[config.mk]
export PLATFORM = ihp-sg13g2
export DESIGN_NAME = receptor_nota_serial_flat
export DESIGN_NICKNAME = d
export VERILOG_FILES = /design/src/rtl/receptor_nota_serial_pkg.sv /design/src/rtl/receptor_nota_serial_if.sv /design/src/rtl/receptor_nota_serial_sincronizador_rx.sv /design/src/rtl/receptor_nota_serial.sv /design/src/flat_wrapper.sv
export SDC_FILE = /design/constraint.sdc
export NUM_CORES = 1
export LEC_CHECK = 0
export BUFFER_PORTS_ARGS = -buffer_cell sg13g2_buf_2
export CORE_MARGIN = 22
export CORE_UTILIZATION = 50
export CTS_BUF_LIST = sg13g2_buf_16
export CTS_CLUSTER_DIAMETER = 50
export CTS_CLUSTER_SIZE = 7
export DETAILED_ROUTE_END_ITERATION = 10
export PLACE_DENSITY = 0.76
export RECOVER_POWER = 25
export SLEW_MARGIN = 10
export SYNTH_ARGS = -nofsm -noshare
export SYNTH_HDL_FRONTEND = slang
export SYNTH_SLANG_ARGS = --single-unit
[constraint.sdc]
create_clock -name clk -period 1.6 [get_ports clk]
set_input_delay 0.32 -clock clk [delete_from_list [all_inputs] [get_ports clk]]
set_output_delay 0.32 -clock clk [all_outputs]
set_load 0.02 [all_outputs]
[src/rtl/receptor_nota_serial_pkg.sv]
// Shared constants for the serial note receiver and the challenge-mode game FSM:
// ASCII note codes, 3-bit note encodings and the receiver state type.
package receptor_nota_serial_pkg;

    localparam logic [7:0] NOTA_A_ASCII = 8'd97;
    localparam logic [7:0] NOTA_B_ASCII = 8'd98;
    localparam logic [7:0] NOTA_C_ASCII = 8'd99;
    localparam logic [7:0] NOTA_D_ASCII = 8'd100;

    localparam logic [2:0] NOTA_NINGUNA = 3'd0;
    localparam logic [2:0] NOTA_A       = 3'd1;
    localparam logic [2:0] NOTA_B       = 3'd2;
    localparam logic [2:0] NOTA_C       = 3'd3;
    localparam logic [2:0] NOTA_D       = 3'd4;

    typedef enum logic [2:0] {
        ST_IDLE,
        ST_START,
        ST_DATA,
        ST_STOP,
        ST_HOLD
    } estado_rx_t;

    function automatic logic es_nota_valida(input logic [7:0] b);
        return (b >= NOTA_A_ASCII) && (b <= NOTA_D_ASCII);
    endfunction

    function automatic logic [2:0] codificar_nota(input logic [7:0] b);
        return es_nota_valida(b) ? 3'(b - NOTA_A_ASCII + 8'd1) : NOTA_NINGUNA;
    endfunction

endpackage

[src/rtl/receptor_nota_serial_if.sv]
// Receiver-side bus: serial line in, held note byte and status pulses out.
// The master modport is the receiver itself; slave is its consumer/driver.
interface receptor_nota_serial_if;
    logic       rx;
    logic [7:0] dato;
    logic       dato_valido;
    logic       error_trama;

    modport master (input rx, output dato, output dato_valido, output error_trama);
    modport slave  (output rx, input dato, input dato_valido, input error_trama);
endinterface

[src/rtl/receptor_nota_serial_sincronizador_rx.sv]
// Two-flop synchroniser for the asynchronous RX pin plus a falling-edge strobe.
// All flops reset to 1 (idle line) so leaving reset never looks like a start bit.
module sincronizador_rx (
    input  logic i_clk,
    input  logic i_rst,
    input  logic i_rx,
    output logic o_rx_s,
    output logic o_caida
);
    logic r_meta, r_sync, r_prev;

    always_ff @(posedge i_clk or posedge i_rst) begin
        if (i_rst) begin
            r_meta <= 1'b1;
            r_sync <= 1'b1;
            r_prev <= 1'b1;
        end else begin
            r_meta <= i_rx;
            r_sync <= r_meta;
            r_prev <= r_sync;
        end
    end

    assign o_rx_s  = r_sync;
    assign o_caida = r_prev & ~r_sync;
endmodule

[src/rtl/receptor_nota_serial.sv]
// UART 8N1 receiver presenting each byte as a level held for HOLD_CYCLES.
// Define FILTRO_NOTAS_EN to accept only the note bytes 'a'..'d'.
module receptor_nota_serial
    import receptor_nota_serial_pkg::*;
#(
    parameter int CLKS_PER_BIT = 5208,
    parameter int HOLD_CYCLES  = 25_000_000
) (
    input  logic                  clk,
    input  logic                  reset,
    receptor_nota_serial_if.master bus
);
    localparam int BW = $clog2(CLKS_PER_BIT);
    localparam int HW = (HOLD_CYCLES > 1) ? $clog2(HOLD_CYCLES) : 1;
    localparam logic [BW-1:0] W_MITAD   = BW'(CLKS_PER_BIT / 2 - 1);
    localparam logic [BW-1:0] W_FIN_BIT = BW'(CLKS_PER_BIT - 1);
    localparam logic [HW-1:0] W_FIN_HLD = HW'(HOLD_CYCLES - 1);

    logic w_rx_s, w_caida, w_aceptar;

    estado_rx_t     r_estado;
    logic [BW-1:0]  r_cnt;
    logic [HW-1:0]  r_hold;
    logic [2:0]     r_idx;
    logic [7:0]     r_byte;
    logic [7:0]     r_dato;
    logic           r_valido, r_error;

    sincronizador_rx u_sinc (
        .i_clk   (clk),
        .i_rst   (reset),
        .i_rx    (bus.rx),
        .o_rx_s  (w_rx_s),
        .o_caida (w_caida)
    );

`ifdef FILTRO_NOTAS_EN
    assign w_aceptar = es_nota_valida(r_byte);
`else
    assign w_aceptar = 1'b1;
`endif

    always_ff @(posedge clk or posedge reset) begin
        if (reset) begin
            r_estado <= ST_IDLE;
            r_cnt    <= '0;
            r_hold   <= '0;
            r_idx    <= '0;
            r_byte   <= '0;
            r_dato   <= '0;
            r_valido <= 1'b0;
            r_error  <= 1'b0;
        end else begin
            r_valido <= 1'b0;
            r_error  <= 1'b0;
            case (r_estado)
                ST_IDLE: begin
                    if (w_caida) begin
                        r_cnt    <= '0;
                        r_estado <= ST_START;
                    end
                end
                ST_START: begin
                    if (r_cnt == W_MITAD) begin
                        r_cnt    <= '0;
                        r_idx    <= '0;
                        r_estado <= w_rx_s ? ST_IDLE : ST_DATA;
                    end else begin
                        r_cnt <= r_cnt + 1'b1;
                    end
                end
                ST_DATA: begin
                    if (r_cnt == W_FIN_BIT) begin
                        r_cnt         <= '0;
                        r_byte[r_idx] <= w_rx_s;
                        if (r_idx == 3'd7) r_estado <= ST_STOP;
                        else               r_idx    <= r_idx + 1'b1;
                    end else begin
                        r_cnt <= r_cnt + 1'b1;
                    end
                end
                ST_STOP: begin
                    if (r_cnt == W_FIN_BIT) begin
                        r_cnt    <= '0;
                        r_estado <= ST_IDLE;
                        if (!w_rx_s) begin
                            r_error <= 1'b1;
                        end else if (w_aceptar) begin
                            r_dato   <= r_byte;
                            r_valido <= 1'b1;
                            r_hold   <= '0;
                            r_estado <= ST_HOLD;
                        end
                    end else begin
                        r_cnt <= r_cnt + 1'b1;
                    end
                end
                ST_HOLD: begin
                    // A new start bit wins: drop the note now so the consumer sees a release.
                    if (w_caida) begin
                        r_dato   <= '0;
                        r_cnt    <= '0;
                        r_estado <= ST_START;
                    end else if (r_hold == W_FIN_HLD) begin
                        r_dato   <= '0;
                        r_estado <= ST_IDLE;
                    end else begin
                        r_hold <= r_hold + 1'b1;
                    end
                end
                default: r_estado <= ST_IDLE;
            endcase
        end
    end

    assign bus.dato        = r_dato;
    assign bus.dato_valido = r_valido;
    assign bus.error_trama = r_error;
endmodule

[src/flat_wrapper.sv]
// flat-port wrapper written by rule: the top's interface ports become plain ports
module receptor_nota_serial_flat import receptor_nota_serial_pkg::*;
#(
    parameter int CLKS_PER_BIT = 5208,
    parameter int HOLD_CYCLES  = 25_000_000
)
  (clk, reset, bus_rx, bus_dato, bus_dato_valido, bus_error_trama);
  receptor_nota_serial_if bus_i ();
  input  logic clk;
  input  logic reset;
  input wire logic [$bits(bus_i.rx)-1:0] bus_rx;
  output wire logic [$bits(bus_i.dato)-1:0] bus_dato;
  output wire logic [$bits(bus_i.dato_valido)-1:0] bus_dato_valido;
  output wire logic [$bits(bus_i.error_trama)-1:0] bus_error_trama;
  assign bus_i.rx = bus_rx;
  assign bus_dato = bus_i.dato;
  assign bus_dato_valido = bus_i.dato_valido;
  assign bus_error_trama = bus_i.error_trama;
  receptor_nota_serial #(.CLKS_PER_BIT(CLKS_PER_BIT), .HOLD_CYCLES(HOLD_CYCLES)) u_core (.clk(clk), .reset(reset), .bus(bus_i));
endmodule
; Yosys cells after proc, flatten, opt, wreduce, memory -nomap -nowiden
; Cells that the tools add are included.
[op_classes]
magnitude_cmp = 2
eq_ne = 19
n_mux = 37
n_reduce_logical = 13
n_bitwise = 2
n_addsub = 3
[ops]
columns = operator, n
row1 = 25-bit two-way mux, 4
row2 = 25-bit case mux with 2 select lines, 1
row3 = 13-bit two-way mux, 3
row4 = 13-bit case mux with 3 select lines, 1
row5 = 3-bit two-way mux, 11
row6 = 8-bit two-way mux, 4
row7 = 25-bit by 1-bit adder with 25-bit output (second input constant), 1
row8 = 25-bit equality test (second input constant), 1
row9 = 8-bit case mux with 2 select lines, 1
row10 = 3-bit case mux with 5 select lines, 1
row11 = 13-bit by 1-bit adder with 13-bit output (second input constant), 1
row12 = 13-bit by 12-bit equality test with 1-bit output (second input constant), 1
row13 = 13-bit equality test (second input constant), 1
row14 = 2-bit by 1-bit != test with 1-bit output (second input constant), 5
row15 = 2-bit != test (second input constant), 5
row16 = 8-bit bitwise mux, 1
row17 = 4-bit AND reduction, 2
row18 = 1-bit two-way mux, 7
row19 = 3-bit by 2-bit equality test with 1-bit output (second input constant), 2
row20 = 3-bit equality test (second input constant), 2
row21 = 3-bit case mux with 2 select lines, 1
row22 = 6-bit AND reduction, 1
row23 = 5-bit AND reduction, 1
row24 = 3-bit by 4-bit less-than comparator with 1-bit output (second input constant), 1
row25 = other kinds (14), 17
[totals]
out_inout_bits = 10
ff_bits = 65
elab_cells = 87
in_bits = 3

; Logic depth before layout (Yosys ltp)
; Gate-level depths: netlist (run 1).
[depth]
depth_word = 5
mapped_depth = 9

; Cells and area by module
; From an unflattened synthesis (run 1), not the netlist that was laid out.
[hier_totals]
cells_unflattened = 399
area_unflattened_um2 = 6363.1
[modules_own_cells]
columns = module, seq_area_each_um2, n_inst, area_each_um2, cells_each
row1 = receptor_nota_serial, 3037.3, 1, 6187.1, 392
row2 = sincronizador_rx, 147.0, 1, 176.0, 7

; Least setup slack after synthesis (run 1)
; OpenSTA, ideal clock, no wires.
[synth_timing]
path_kind = flip-flop to flip-flop
startpoint = register u_core.r_cnt[4]
endpoint = register u_core.r_hold[24]
stages_incl_launch_ff = 10
setup_slack_ns = 0.305
arrival_time_ns = 1.169
setup_ns = 0.126
path_buffers = 3
required_time_ns = 1.474
path_cell_list = dfrbpq_1 -> nand3_1 -> or2_1 -> buf_1 -> o21ai_1 -> buf_4 -> nand4_1 -> buf_2 -> or3_1 -> a21oi_1
[synth_between]
elab_chain_cells = 3
[synth_rtl]
columns = element, line
row1 = start: declaration, receptor_nota_serial.sv:22  ; logic [BW-1:0] r_cnt;
row2 = start signal: assignment, receptor_nota_serial.sv:69  ; r_cnt <= r_cnt + 1'b1;
row3 = start signal: assignment, receptor_nota_serial.sv:79  ; r_cnt <= r_cnt + 1'b1;
row4 = start signal: assignment, receptor_nota_serial.sv:95  ; r_cnt <= r_cnt + 1'b1;
row5 = 13-bit equality test, receptor_nota_serial.sv:83  ; if (r_cnt == W_FIN_BIT) begin
row6 = 2-bit by 1-bit != test with 1-bit output (no line), n/a
row7 = 5-bit AND reduction (no line), n/a
row8 = end signal: assignment, receptor_nota_serial.sv:108  ; r_hold <= r_hold + 1'b1;
row9 = end: declaration, receptor_nota_serial.sv:23  ; logic [HW-1:0] r_hold;
; No other way between the ends.
; A chain may end at the register's enable or synchronous reset.

; Worst setup path after layout (run 1)
[layout_timing]
startpoint = register u_core.r_cnt[10]
endpoint = register u_core.r_byte[1]
[layout_between]
elab_chain_cells = 2
[layout_rtl]
columns = element, line
row1 = 13-bit equality test, receptor_nota_serial.sv:73  ; if (r_cnt == W_FIN_BIT) begin
row2 = 2-bit AND reduction (no line), n/a
row3 = end signal: indexed assignment, receptor_nota_serial.sv:75  ; r_byte[r_idx] <= w_rx_s;
row4 = end: declaration, receptor_nota_serial.sv:25  ; logic [7:0] r_byte;
; No other way between the ends.

==> summary.txt, run 1 <==
Slew headroom = 89.6%
WS Path Type = reg2reg
Critical path cell sequence = nor2b_1 > nand4_1 > buf_1 > nor2_1 > nand3_1 > nor3_1 > mux2_1
Total wire length = 10000 um
Rows = 28
Startpoint types = flip-flop
Tcrit/Tclk final = 93.0%
CTS root buf = buf_16
Initial Util = 52.0%
Die area = 23700 um^2
Synthesized area = 6050 um^2
Max clock buf depth = 2
Clock Skew = 0.00435 ns
Vias per inst = 6.42
Core box area = 11600 um^2
N_diodes = 0
Fmax = 672 MHz
CTS tree = built
First-pass GRT wire length = 16300 um
CP endpoint kind = flip-flop
Starting DRC count in detailed routing = 170
Tap cells = 0
Post-Synthesis Cells = 350
Inserted Clock Buffers = 17
Yosys top cell area share = 52.6%
Placed inst area = 6230 um^2
Worst stage delay on the critical path = 0.24 ns
Final hold viol count = 0
Worst Path Arrival = 1.58 ns
Gpl congestion = 0.506
Synthesis Warnings = 1
Worst-Skew Late Latency = 0.21 ns
Nets = 404
Worst EP required = 1.69 ns
Sink Count = 65
Wire length on Metal4 = 372 um
I/O pin cnt = 13
Mean Syn Cell Area = 17.3 um^2
Leakage Power = 331 nW
Post-route cell area = 7100 um^2
Core Util, Final = 61.0%
Area growth from synthesis to layout = 17.3%
Metal3 wire length = 4110 um
Final instance count without filler cells = 414
Net count after synthesis = 353
Synth area leaders = dfrbpq_1 53%, nor2_1 4.6%, o21ai_1 3.9%, xor2_1 3.4%, mux2_1 3.0%
GRT Total Usage = 5.91%
CP max-delay cell = nand3_1
Placed insts = 380
Max-slew violation count = 0
Failing checks = max-fanout violations
Post-DR wirelength/cell = 24.2 um
Max-fanout violation count = 1
Worst-path fanout max = 5
Remaining DRCs = 0
Yosys reg bits = 65
Commonest non-fill, non-tap cells in the layout = 65 x dfrbpq_1, 38 x nor2_1, 36 x buf_1
Grt ovf = 0
Hold crit path type = reg2reg
Hpwl dp = 6710 um
PortBufs = 12
ANT nets after route = 0
Hold WS = 0.189 ns
Via count = 2657
Die Y = 154 um
Final worst path period need = 1.49 ns
Share of cells above drive strength 1 = 7.97%
Peak VDD IR = 10.9 mV
WL Metal2 = 5530 um
First drt pass iteration count = 4
Clock Pin Slew Worst Setup and Hold Paths = 0.02 ns
Post-synthesis sequential area ratio = 52.6%
Post-synth top area cell = dfrbpq_1
Commonest non-fill, non-tap cell in the layout = dfrbpq_1
Vias in the first global route = 2688
Total Power Consumption = 0.00528 W
Max-cap violation count = 0
# H-tree levels = 4
Status = finished with violations
# setup viols final = 0
Synth cell types = 32
Chip Width = 154 um
Largest net degree at the start of global routing = 17
Measured slew at the worst slew-check pin = 0.262 ns
Antenna violations before repair = 0
Power per cell area = 743 nW/um^2
where the power goes:
part	internal [W]	total [W]	switching (W)
Sequential	0.00237	0.00248	0.000108
Clock	0.00156	0.00216	0.000604
Combinational	0.000250	0.000636	0.000386
Total	0.00418	0.00528	0.00110
worst paths after layout:
check | slack [ns] | start | end | cells past startpoint
max | 0.11 | u_core.r_cnt[10] | u_core.r_byte[1] | 7
min | 0.19 | u_core.u_sinc.r_meta | u_core.u_sinc.o_rx_s | 0
max reg2reg | 0.11 | u_core.r_cnt[10] | u_core.r_byte[1] | 7
min reg2reg | 0.19 | u_core.u_sinc.r_meta | u_core.u_sinc.o_rx_s | 0
max in group asynchronous | 0.59 | reset | u_core.r_hold[22] | 4
min in group asynchronous | 0.50 | reset | u_core.r_byte[4] | 2
registers in the layout (all words and copies together), names as in the netlist:
signal	count
u_core.r_idx	3
u_core.u_sinc.r_meta	1
u_core.u_sinc.o_rx_s	1
u_core.r_estado	3
u_core.bus.dato	8
u_core.u_sinc.r_prev	1
u_core.bus.dato_valido	1
u_core.r_byte	8
u_core.bus.error_trama	1
u_core.r_hold	25
u_core.r_cnt	13
synthesized netlist by cell type (all sizes together):
cell type	number
nor4	7
and4	5
nor2	39
buf	15
o21ai	26
a21oi	18
a21o	11
dfrbpq	65
a22oi	5
xnor2	5
and3	10
inv	12
or4	1
nor2b	16
nand3	18
nand2b	6
nor3	5
or2	2
or3	8
nand3b	1
mux2	10
nand2	22
and2	16
xor2	14
nand4	13
stage by stage:
stage / setup WS, ns / setup TNS, ns
after floorplan: 0.305 / 0
after global placement: 0.147 / 0
after detailed placement: 0.138 / 0
after CTS: 0.0917 / 0
after global routing: -0.0128 / -0.0128
final: 0.113 / 0
logic make-up after synthesis:
kind of cell | after synthesis | share of synthesized area (%)
compound gates | 60 | 9.89
mux | 10 | 3.00
flops | 65 | 52.6
xor+xnor | 19 | 4.56
buf+inv | 27 | 3.93
simple gates | 169 | 26.0
layer usage:
layer | track usage [%] | vias up | share of wire (%)
Metal3 | 8.72 | 60 | 41
Metal4 | 0.311 | 0 | 3.7
Metal2 | 15.5 | 1216 | 55
Metal5 | 0 | - | 0
Metal1 | - | 1381 | -
layout make-up:
| cell class | instances | area (um^2) |
|---|---|---|
| Timing Repair Buffer | 47 | 361 |
| Clock inverter | 15 | 81.6 |
| Sequential cell | 65 | 3180 |
| Clock buffer | 17 | 771 |
| Inverter | 12 | 65.3 |
| Multi-Input combinational cell | 258 | 2630 |
| Fill cell | 570 | 4540 |
worst max-delay path, delay by kind of cell, from the launching register on:
| kind | cells | cell delay (ns) |
|---|---|---|
| buffers and inverters | 1 | 0.16 |
| flip-flops | 1 | 0.20 |
| AND/OR/NAND/NOR | 5 | 0.82 |
| multiplexers | 1 | 0.19 |
what timing repair did:
| action | in CTS | in global routing |
|---|---|---|
| setup buffers | 0 | 2 |
| hold buffers | 0 | 0 |
| resized for setup | 0 | 1 |
| setup endpoints to repair | 0 | 5 |
Note: power is estimated with default switching activity, not from simulation.
==> run 2: changes to the inputs <==
Settings changed: CORE_UTILIZATION 50 to 40, PLACE_DENSITY 0.76 to 0.63.
==> run 2 against run 1 <==
  * The flow still finishes with violations (max-fanout violations)
  * Flip-flop and latch count did not move
  * Wire length fell by 6.0%
  * Die area rose by 18%
  * Fmax rose by 1.8%
  * Clock-buffer cell count did not move
  * Non-clock buffer count rose by 9
  * Sequential power barely moved
  * Clock skew rose by 0.0013 ns
  * Hold slack improved by 0.0012 ns
  * Setup slack improved by 0.026 ns
  * Sequential share of layout area fell by 0.51 points
  * Largest cell class unchanged
  * Largest power group unchanged
==> summary.txt, run 2 (same netlist as run 1, synthesis figures left out) <==
Final instance count without filler cells = 423
Vias in the first global route = 2706
# setup viols final = 0
Placed inst area = 6270 um^2
Chip Width = 167 um
Die area = 27900 um^2
R2R cell count = 9
Clock Pin Slew Worst Setup and Hold Paths = 0.02 ns
CP top delay family = simple AND/OR/NAND/NOR gates
WS Path Type = reg2reg
Max-slew violation count = 0
WP depth = 9
Max-fanout violation count = 1
Worst-Skew Late Latency = 0.21 ns
Vias per inst = 6.19
CP max-delay cell = dfrbpq_1
CTS tree = built
Max clock buf depth = 2
Remaining DRCs = 0
Crit path buf inv count = 3
# H-tree levels = 4
Post-route cell area = 7180 um^2
Commonest non-fill, non-tap cells in the layout = 65 x dfrbpq_1, 40 x buf_1, 38 x nor2_1
Leakage Power = 525 nW
ANT nets after route = 0
Initial Util = 40.7%
Status = finished with violations
First drt pass iteration count = 4
I/O pin cnt = 13
Largest net degree at the start of global routing = 17
CP endpoint kind = flip-flop
Final worst path period need = 1.46 ns
Worst reg2reg startpoint = u_core.r_cnt[4]
Gpl congestion = 0.480
N_diodes = 0
Die Y = 167 um
Final hold viol count = 0
Power per cell area = 731 nW/um^2
Grt ovf = 0
GRT Total Usage = 4.90%
Worst Path Arrival = 1.55 ns
Critical path cell sequence = nand3_1 > or2_1 > o21ai_1 > buf_2 > nand4_1 > buf_1 > buf_1 > o21ai_1 > a21oi_1
Area growth from synthesis to layout = 18.6%
Max reg flops = 25
Hold crit path type = reg2reg
Starting DRC count in detailed routing = 133
Antenna violations before repair = 0
Peak VDD IR = 7.23 mV
FF-to-FF End = u_core.r_hold[21]
Inserted Clock Buffers = 17
Measured slew at the worst slew-check pin = 0.235 ns
Sink Count = 65
R2r setup slk = 0.14 ns
Hold Buf Count CTS = 0
Fmax = 684 MHz
Startpoint types = flip-flop
Total wire length = 9420 um
First-pass GRT wire length = 16000 um
Tcrit/Tclk final = 91.3%
Failing checks = max-fanout violations
Core box area = 14900 um^2
PortBufs = 12
Worst stage delay on the critical path = 0.23 ns
Unrepaired setup endpoints after global routing = no
Worst EP required = 1.69 ns
Top Registers = u_core.r_hold x25, u_core.r_cnt x13
Filler Cells Inserted = 846
Nets = 413
Placed insts = 385
Biggest register = u_core.r_hold
Hpwl dp = 6830 um
CTS root buf = buf_16
Commonest non-fill, non-tap cell in the layout = dfrbpq_1
Max-cap violation count = 0
Tap cells = 0
Critical Path Source = u_core.r_cnt[4]
Via count = 2618
Share of cells above drive strength 1 = 8.98%
Rows = 32
Post-DR wirelength/cell = 22.3 um
Clock Skew = 0.00560 ns
Worst-path fanout max = 8
Critical Path End = u_core.r_hold[21]
Slew headroom = 90.6%
TNS Setup = 0 ns
run 2: cell type report:
class                           instances  area (um^2)  area share (%)
Inverter                               12         65.3           0.910
Sequential cell                        65         3180            44.4
Multi-Input combinational cell        258         2640            36.8
Clock inverter                         15         81.6            1.14
Clock buffer                           17          771            10.7
Timing Repair Buffer                   56          435            6.07
run 2: layer usage:
layer / track usage (%) / up-vias / routed length, um
Metal4: 0 / 0 / 74
Metal5: 0 / - / 0
Metal2: 12.4 / 1194 / 5280
Metal1: - / 1402 / -
Metal3: 7.72 / 22 / 4060
run 2: report_power, final:
part / total [W] / switching [W] / internal (W)
combinational: 0.000624 / 0.000374 / 0.000250
sequential: 0.00246 / 0.0000905 / 0.00237
clock: 0.00216 / 0.000603 / 0.00156
run 2: what timing repair did:
| action | 4_1_cts | 5_1_grt |
|---|---|---|
| endpoints found under the hold margin | 0 | 0 |
| resized for setup | 0 | 1 |
| setup buffers | 0 | 6 |
| setup endpoints to repair | 0 | 10 |
run 2: worst min path at each step:
stage / depth (start not counted) / end / slack (ns) / start
2_1_floorplan: 0 / u_core.u_sinc.o_rx_s / 0.18 / u_core.u_sinc.r_meta
3_3_place_gp: 0 / u_core.u_sinc.o_rx_s / 0.19 / u_core.u_sinc.r_meta
3_5_place_dp: 0 / u_core.u_sinc.o_rx_s / 0.18 / u_core.u_sinc.r_meta
4_1_cts: 0 / u_core.u_sinc.o_rx_s / 0.19 / u_core.u_sinc.r_meta
5_1_grt: 0 / u_core.u_sinc.o_rx_s / 0.20 / u_core.u_sinc.r_meta
6_report: 0 / u_core.u_sinc.o_rx_s / 0.19 / u_core.u_sinc.r_meta
run 2: worst register-to-register path, delay by kind of cell (launching register included):
family,cells,stage delay (ns)
compound gates,3,0.27
flops,1,0.23
buf+inv,3,0.40
simple gates,3,0.45
run 2: per-stage QoR:
step	power (W)	setup slack (ns)	utilization, %	hold slack [ns]
global route	0.00545	0.00396	48.3	0.199
finish	0.00525	0.138	48.3	0.191
global placement	0.00308	0.161	42.2	0.185
floorplan	0.00297	0.305	-	0.184
detailed placement	0.00310	0.117	42.2	0.184
CTS	0.00529	0.108	47.9	0.191
==> run 3: changes to the inputs <==
--- a/config.mk
+++ b/config.mk
@@ -6,4 +6,5 @@
 export NUM_CORES = 1
 export LEC_CHECK = 0
+export ABC_AREA = 0
 export BUFFER_PORTS_ARGS = -buffer_cell sg13g2_buf_2
 export CORE_MARGIN = 22
==> constraint.sdc (replaced) <==
create_clock -name clk -period 1.6 [get_ports clk]
set_input_delay 0.16 -clock clk [delete_from_list [all_inputs] [get_ports clk]]
set_output_delay 0.16 -clock clk [all_outputs]
set_load 0.02 [all_outputs]
==> run 3 against run 2 <==
  * The flow still finishes with violations (max-fanout violations)
  * Core utilization down 0.42 points
  * Critical endpoint unchanged
  * Power down 0.11%
  * Wire length down 2.9%
  * Critical path type unchanged
  * Highest routed layer unchanged
  * Critical path depth unchanged
==> summary.txt, run 3 (same netlist as run 1, synthesis figures left out) <==
Biggest register = u_core.r_hold
Critical path cell sequence = nor2_1 > nand4_1 > o21ai_1 > buf_2 > nand4_1 > buf_2 > buf_1 > o21ai_1 > a21oi_1
CTS root buf = buf_16
Hold crit path type = in2reg
Peak VDD IR = 12.2 mV
Grt ovf = 0
Status = finished with violations
Filler Cells Inserted = 842
Measured slew at the worst slew-check pin = 0.221 ns
Pre-CTS setup slack = 0.0992 ns
Max-cap violation count = 0
Worst stage delay on the critical path = 0.21 ns
Max-fanout violation count = 1
Vias in the first global route = 2603
Vias per inst = 6.11
Commonest non-fill, non-tap cells in the layout = 65 x dfrbpq_1, 43 x buf_1, 38 x nor2_1
Via count = 2554
Largest net degree at the start of global routing = 17
Share of cells above drive strength 1 = 6.94%
# H-tree levels = 4
Core box area = 14900 um^2
Top Registers = u_core.r_hold x25, u_core.r_cnt x13
Unrepaired setup endpoints after global routing = no
Nets = 408
Chip Width = 167 um
Max clock buf depth = 2
Die Y = 167 um
Worst-Skew Late Latency = 0.22 ns
CP max-delay cell = dfrbpq_1
Hpwl dp = 6620 um
Startpoint types = flip-flop
I/O pin cnt = 13
Fmax = 691 MHz
Inserted Clock Buffers = 17
Failing checks = max-fanout violations
Max reg flops = 25
Setup ws final = 0.153 ns
Commonest non-fill, non-tap cell in the layout = dfrbpq_1
Leakage Power = 530 nW
Post-CTS Resized = 0
Worst-path fanout max = 8
Gpl congestion = 0.485
Power per cell area = 736 nW/um^2
Clock Pin Slew Worst Setup and Hold Paths = 0.02 ns
TNS Setup = 0 ns
Post-DR wirelength/cell = 21.9 um
Die area = 27900 um^2
Rows = 32
Final worst path period need = 1.45 ns
GRT Total Usage = 4.72%
Total Power Consumption = 0.00524 W
# setup viols final = 0
Tcrit/Tclk final = 90.4%
Starting DRC count in detailed routing = 107
Worst EP required = 1.69 ns
ANT nets after route = 0
Setup Fix Bufs, Post-CTS = 0
Worst Path Arrival = 1.54 ns
Sink Count = 65
First-pass GRT wire length = 15300 um
Total wire length = 9150 um
Initial Util = 40.7%
WS Path Type = reg2reg
Clock Skew = 0.00893 ns
Hold Buf Count CTS = 0
Area growth from synthesis to layout = 17.6%
Final hold viol count = 0
First drt pass iteration count = 4
N_diodes = 0
Hold WS = 0.0552 ns
Tap cells = 0
Remaining DRCs = 0
PortBufs = 12
CP endpoint kind = flip-flop
Antenna violations before repair = 0
Slew headroom = 91.2%
CTS tree = built
Max-slew violation count = 0
## run 3: cell count changes in the layout (fill, tap and decap cells not counted)
cell / delta
buf_1: +3
buf_2: -8
nor4_1: +1
nor4_2: -1
## run 3: final timing paths
kind                       slack, ns                  from                    to  cells after the start
max in group asynchronous       0.73                 reset      u_core.r_cnt[10]                      4
max                             0.15       u_core.r_cnt[8]     u_core.r_hold[21]                      9
max reg2reg                     0.15       u_core.r_cnt[8]     u_core.r_hold[21]                      9
min                             0.06                bus_rx  u_core.u_sinc.r_meta                      2
min reg2reg                     0.19  u_core.u_sinc.r_meta  u_core.u_sinc.o_rx_s                      0
min in group asynchronous       0.33                 reset     u_core.r_hold[22]                      2
## run 3: critical path, delay by kind of cell, from the launching register on
family                 cells  cell delay (ns)
DFF                        1             0.21
AOI/OAI and AO/OA          3             0.33
and+or+nand+nor            3             0.41
buffers and inverters      3             0.38
## run 3: where the power goes
part / switching [W] / internal, W
Clock: 0.000600 / 0.00156
Combinational: 0.000368 / 0.000245
Sequential: 0.0000994 / 0.00237
## run 3: final cells by class
| type | instances | area [um^2] | share of cell area (%) |
|---|---|---|---|
| inverter | 12 | 65.3 | 0.918 |
| timing repair buffer | 51 | 385 | 5.40 |
| clock buffer | 17 | 771 | 10.8 |
| sequential | 65 | 3180 | 44.7 |
| multi-input combinational | 258 | 2630 | 37.0 |
| clock inverter | 15 | 81.6 | 1.15 |
## run 3: routing by layer
metal   track usage (%)  up-vias  wire (um)
Metal5                0        -          0
Metal4           0.0485        0         95
Metal3             7.63       25       4030
Metal2             11.7     1130       5020
Metal1                -     1399          -
## run 3: per-stage QoR
step | util [%] | cell area [um^2] | instances
global route | 47.9 | 7120 | 418
CTS | 48.0 | 7140 | 418
detailed placement | 42.3 | 6280 | 386
finish | 47.9 | 7120 | 418
global placement | 42.3 | 6280 | 386
floorplan | - | 6050 | 350
